### src/rtl/injection_arbiter.sv
// Packet-granular round-robin arbiter sharing one serial local-port input among N_SRC serial sources.
// Define INJ_FIXED_PRIO_EN to pin the round-robin pointer at 0 (fixed priority, lowest index wins).

module inj_src_port (
    input  logic pass,
    input  logic hit,
    input  logic out_busy,
    output logic busy
);
    // Only the granted source sees the router's backpressure; everyone else holds.
    assign busy = (pass && hit) ? out_busy : 1'b1;
endmodule

module injection_arbiter #(
    parameter int N_SRC    = 4,
    parameter int PKT_BITS = 16
) (
    input  logic             clk,
    input  logic             reset,
    input  logic [N_SRC-1:0] src_data,
    output logic [N_SRC-1:0] src_busy,
    output logic             out_data,
    input  logic             out_busy,
    output logic [N_SRC-1:0] grant,
    output logic             active
);
    localparam int SEL_W = $clog2(N_SRC);
    localparam int CNT_W = $clog2(PKT_BITS + 1);

    localparam logic [0:0] ST_IDLE = 1'b0;
    localparam logic [0:0] ST_PASS = 1'b1;

    logic [0:0]       state;
    logic [SEL_W-1:0] sel;
    logic [SEL_W-1:0] ptr;
    logic [SEL_W-1:0] win;
    logic [SEL_W-1:0] ptr_next;
    logic [CNT_W-1:0] cnt;
    logic             req_any;
    logic             pass;
    logic             last_bit;

    // Scan from the farthest offset down so the offset closest to ptr wins.
    always_comb begin
        win     = '0;
        req_any = 1'b0;
        for (int k = N_SRC - 1; k >= 0; k--) begin
            if (src_data[(int'(ptr) + k) % N_SRC]) begin
                win     = SEL_W'((int'(ptr) + k) % N_SRC);
                req_any = 1'b1;
            end
        end
    end

    assign pass     = (state == ST_PASS);
    assign last_bit = (cnt == CNT_W'(PKT_BITS));
    assign ptr_next = (sel == SEL_W'(N_SRC - 1)) ? '0 : sel + SEL_W'(1);

    always_ff @(posedge clk) begin
        if (reset) begin
            state <= ST_IDLE;
            sel   <= '0;
            ptr   <= '0;
            cnt   <= '0;
        end else begin
            case (state)
                ST_IDLE: begin
                    if (req_any) begin
                        sel   <= win;
                        cnt   <= '0;
                        state <= ST_PASS;
                    end
                end
                ST_PASS: begin
                    // A busy cycle freezes everything; the source is holding its bit.
                    if (!out_busy) begin
                        if (last_bit) begin
                            state <= ST_IDLE;
                            cnt   <= '0;
`ifdef INJ_FIXED_PRIO_EN
                            ptr   <= '0;
`else
                            ptr   <= ptr_next;
`endif
                        end else begin
                            cnt <= cnt + CNT_W'(1);
                        end
                    end
                end
                default: state <= ST_IDLE;
            endcase
        end
    end

    assign active   = pass;
    assign grant    = pass ? (N_SRC'(1) << sel) : '0;
    assign out_data = pass & src_data[sel];

    for (genvar i = 0; i < N_SRC; i++) begin : g_port
        inj_src_port u_port (
            .pass     (pass),
            .hit      (sel == SEL_W'(i)),
            .out_busy (out_busy),
            .busy     (src_busy[i])
        );
    end

endmodule

### config.mk
export PLATFORM = asap7
export DESIGN_NAME = injection_arbiter
export DESIGN_NICKNAME = d
export VERILOG_FILES = /design/src/rtl/injection_arbiter.sv
export SDC_FILE = /design/constraint.sdc
export NUM_CORES = 1
export LEC_CHECK = 0
export BUFFER_PORTS_ARGS = -buffer_cell BUFx2_ASAP7_75t_R
export CAP_MARGIN = 10
export CORE_UTILIZATION = 35
export CORNER = BC
export DETAILED_ROUTE_END_ITERATION = 8
export GPL_TIMING_DRIVEN = 0
export MAX_ROUTING_LAYER = M5
export PLACE_DENSITY = 0.65
export SLEW_MARGIN = 0
export SYNTH_ARGS = -nofsm -noshare
export SYNTH_HDL_FRONTEND = slang
export SYNTH_SLANG_ARGS = --single-unit
export TNS_END_PERCENT = 30
### constraint.sdc
# times in ps, capacitances in fF
create_clock -name clk -period 365 [get_ports clk]
set_input_delay 36.5 -clock clk [delete_from_list [all_inputs] [get_ports clk]]
set_output_delay 36.5 -clock clk [all_outputs]
set_load 10 [all_outputs]
Word level (Yosys, flattened, before mapping). Index checks and enable logic that the tools add are counted.

Register bits: 10. Latch bits: 0. Memory bits (writable): 0. Output and inout port bits: 10. Word-level logic and storage cells: 73. Memories kept: 0. ROM bits: 0.

Order comparisons: 5. Add/subtract/negate cells: 5. Divide/modulo/power cells: 0. Mux-type cells: 35. Reductions and logical operators: 11. Equality and inequality tests: 6. Shifts and indexed selects: 1. $mul: 0. Bitwise gates (word level): 6.

Operator list (count): $mux W1 (19); $mux W5 (3); $lt A3 B4 Y1 const B (3); $bmux W1 S2 (5); $mux W2 (5); $pmux W5 S2 (1); $lt A2 B3 Y1 const B (2); $reduce_or A2 Y1 (3); $add A5 B1 Y5 const B (1); $eq A5 B5 Y1 const B (1); $add A2 B1 Y2 const B (2); $add A2 B2 Y2 const B (2); $eq A2 B2 Y1 const B (2); $logic_and A1 B1 Y1 (4); $mux W4 (1); $ne A2 B2 Y1 const B (2); $reduce_and A2 Y1 (2); $shl A1 B2 Y4 const A (1); $and A1 B1 Y1 const A (3); $reduce_and A3 Y1 (1); $eq A2 B1 Y1 const B (1); $logic_not A2 Y1 (1); $not A1 Y1 (2); $pmux W1 S2 (1); $and A1 B1 Y1 (1).

Longest topological paths before layout.
Word-level depth: 12. Depth in mapped cells: 6. Gate-level depth less buffers: 5.

Modules after synthesis. Synthesis repeated with hierarchy kept, for this count alone.

Cell total of the unflattened synthesis: 103. Area, all modules: 11.125 µm².

By module, submodules not included: injection_arbiter (times used 1, area each 10.366 µm², cells an instance 91); inj_src_port (times used 4, area each 0.190 µm², cells an instance 3).

Worst setup path after synthesis. No wires, ideal clock.

Path kind: register -> output. From: register state, in the netlist active. To: output port out_data. Slack: 188.6 ps. Arrival: 139.9 ps. Buffers on the path: 1. Cell stages (with the launch flop): 4. Cell sequence: DFFHQNx1 -> BUFx6f -> INVx2 -> OA211x2.

Cells in the longest elaborated chain, start to end: 1.

RTL lines: start: declaration (line 33) `logic [0:0] state;`; start signal: assignment (line 61) `state <= ST_IDLE;`; start signal: assignment (line 71) `state <= ST_PASS;`; start signal: assignment (line 78) `state <= ST_IDLE;`; $and A1 B1 Y1 (line 97) `assign out_data = pass & src_data[sel];`; end: declaration (line 22) `output logic out_data,`.

No other way between the ends.

Worst setup path in the final report.
From: register sel[1]. To: output port out_data.

Cells in the longest elaborated chain, start to end: 3.

RTL lines: start: declaration (line 34) `logic [SEL_W-1:0] sel;`; start signal: assignment (line 69) `sel <= win;`; $bmux W1 S2 (line 97); $mux W1 (not written as such) (line 97); $and A1 B1 Y1 (line 97).

No other way between the ends. The select of a mux whose other input is x is not followed.

==> flow_metrics.tcl <==
set metrics [dict create \
    ys_seq_elements 10 \
    slew_violations 0 \
    cts_buffer_depth 2 \
    finalNetCount 125 \
    dr.pass1.iters 2 \
    max_slew_margin_pct 86.9 \
    io_pins 17 \
    vias 943 \
    slowest_stage "DFFHQNx1" \
    final_area_um2 13.5 \
    ys_seq_area_share_pct 27.0 \
    layout-drive-gt1-share_pct 39.3 \
    fp.dieW_um 7.56 \
    wl_m4_um 15 \
    path_common_cell "BUFx2" \
    coreArea_um2 29.7 \
    antenna_cells 0 \
    start_util_pct 36.3 \
    num_rows 20 \
    seqCellArea_um2 2.92 \
    place_congestion 0.489 \
    dp_hpwl_um 163 \
    p_leak_nw 8.41 \
    crit_end "out_data" \
    r2r-end "ptr[1]" \
    crit_family "buffers and inverters" \
    cp-start-kind "flop" \
    rr_startpoint "cnt[0]" \
    cp.depth 5 \
    fin_worst_skew_ps 1.56 \
    wl_m2_um 85 \
    fin_crit_ps 218 \
    rsz0062_at_grt "no" \
    die_h_um 7.56 \
    ir_drop_v 0.00314 \
    finalHoldViolCount 0 \
    cts_tree "built" \
    place_area_um2 13.1 \
    post_drt_wl_per_cell_um 1.33 \
    finalSetupViolations 0 \
    p_per_area_nw_per_um2 8160 \
    postCtsSetupBuffers 0 \
    ys_warn_count 1 \
    end_kind "output port" \
    syn_nets 104 \
    crit_start "sel[1]" \
    worstPathMaxFanout 10 \
    hold_buffers 0 \
    nFillCells 165 \
    crit_chain "BUFx2 > INVx1 > AO21x1 > OA211x2 > BUFx2" \
    drv_cap 0 \
    grt_pass1_vias 815 \
    grt_pass1_wl_um 360 \
    synth_cells 97 \
    port_buffers 16 \
    first_iter_violations 43 \
    reg2reg_depth 5 \
    outcome "completed" \
    fin_util_pct 45.3 \
    cts-root-buf "BUFx2" \
    syn_to_final_growth_pct 24.7 \
    post_cts_resized 0 \
    max_freq_mhz 4580 \
    syn_area_um2 10.8 \
    overflow 0 \
    drc_errors 0 \
    clock_sinks 10 \
    synth.distinct_cells 29 \
    via_per_inst 6.01 \
    dieArea_um2 57.1 \
    ant_nets 0 \
    grt_usage_pct 6.17 \
    timing.final.crit_share_pct 59.8 \
    fin_setup_tns_ps 0 \
    hp-class "in2reg" \
    worstPathArrival_ps 182 \
    wl_um 209 \
    timing_worst_setup_path_type "reg2out" \
    cpPeakStageDelay_ps 44 \
    rrSetupSlack_ps 200 \
    multiInputGateArea_um2 6.50 \
    required_ps 329 \
    cts.htree.levels 1 \
    total_power_uw 110 \
    insertion_delay_ps 30 \
    worstMarginPinSlew_ps 41.9 \
    cts_made_buffers 3 \
    synth.avg_cell_area_um2 0.111 \
    wl_m3_um 98 \
    worst-path-buf-inv 3 \
    clkTransAtPathRegs_ps 15 \
    grt_max_degree 11 \
]
==> flip-flops by register name, summed over array words and instances (netlist names) <==
signal / flops
ptr: 2
cnt: 5
active: 1
sel: 2
==> through the flow <==
step                setup slack (ps)  instances  hold WS, ps
global route                     140        157         13.3
global placement                 183        153         46.8
floorplan                        189         97         31.8
detailed placement               182        153         47.1
finish                           147        157         13.8
CTS                              147        157         13.6
==> per-layer routing <==
layer / share of wire [%] / vias to the layer above / track usage, %
M1: - / 374 / -
M5: 4.8 / 0 / 1.84
M7: 0 / - / -
M4: 7.2 / 14 / 2.08
M6: 0 / 0 / -
M3: 47 / 53 / 8.36
M2: 41 / 502 / 11.0
==> cell usage after synthesis <==
library cell,count,area [um2]
DFFHQNx1,10,2.92
AO21x1,6,0.525
AO32x1,1,0.117
OAI21x1,2,0.233
INVx2,1,0.0583
OR2x4,1,0.117
NAND2x2,1,0.146
NOR2x1,4,0.350
OR3x1,2,0.175
OR4x1,6,0.612
BUFx6f,1,0.146
BUFx2,6,0.437
NAND2x1,7,0.612
BUFx3,1,0.0875
OR4x2,2,0.233
AOI211x1,1,0.175
AND4x2,1,0.117
OA211x2,5,0.583
AND2x2,1,0.0875
AND4x1,2,0.204
XOR2x2,2,0.321
AOI21x1,1,0.117
AOI221x1,1,0.204
AO22x1,1,0.131
AND3x2,1,0.102
AND3x1,12,1.05
OR2x2,1,0.0875
INVx1,15,0.656
OA21x2,2,0.204
==> cell usage in the layout (no fill, tap or decap), drive strengths merged <==
cell type  Yosys  layout
BUF            8      28
INV           16      16
AND3          13      13
DFFHQN        10      10
NAND2          8       8
OR4            8       8
AO21           6       6
OA211          5       5
NOR2           4       4
AND4           3       3
OR3            2       2
XOR2           2       2
OA21           2       2
OAI21          2       2
OR2            2       2
AND2           1       1
AOI21          1       1
AO22           1       1
AOI211         1       1
AO32           1       1
AOI221         1       1
==> where the power goes <==
group	switching [mW]	leakage, nW	internal [mW]
logic	0.0198	6.56	0.0128
clock network	0.0154	0.217	0.0176
registers	0.00170	1.63	0.0425
total	0.0369	8.41	0.0730
==> layout make-up <==
class / count / share of cell area, %
plain buffers: 8 / 4.98
clock buffers: 4 / 2.49
inverters: 16 / 5.30
multi-input cells: 63 / 48.3
flip-flops and latches: 10 / 21.6
well taps: 40 / 8.66
repair buffers: 16 / 8.66
==> kinds of logic after synthesis <==
kind of cell / Yosys count / synth area share [%]
AND/OR/NAND/NOR: 41 / 36.0
buffers and inverters: 24 / 12.8
AO/OA/AOI/OAI: 20 / 21.2
flip-flops: 10 / 27.0
XOR/XNOR: 2 / 2.97
==> worst min path at each step <==
| stage | start | end | depth (start not counted) |
|---|---|---|---|
| 4_1_cts | reset | sel[1] | 2 |
| 3_3_place_gp | reset | sel[1] | 2 |
| 2_1_floorplan | reset | sel[1] | 1 |
| 5_1_grt | reset | sel[1] | 2 |
| 6_report | reset | sel[1] | 2 |
| 3_5_place_dp | reset | sel[1] | 2 |
Power figures use the tool's default switching activity.
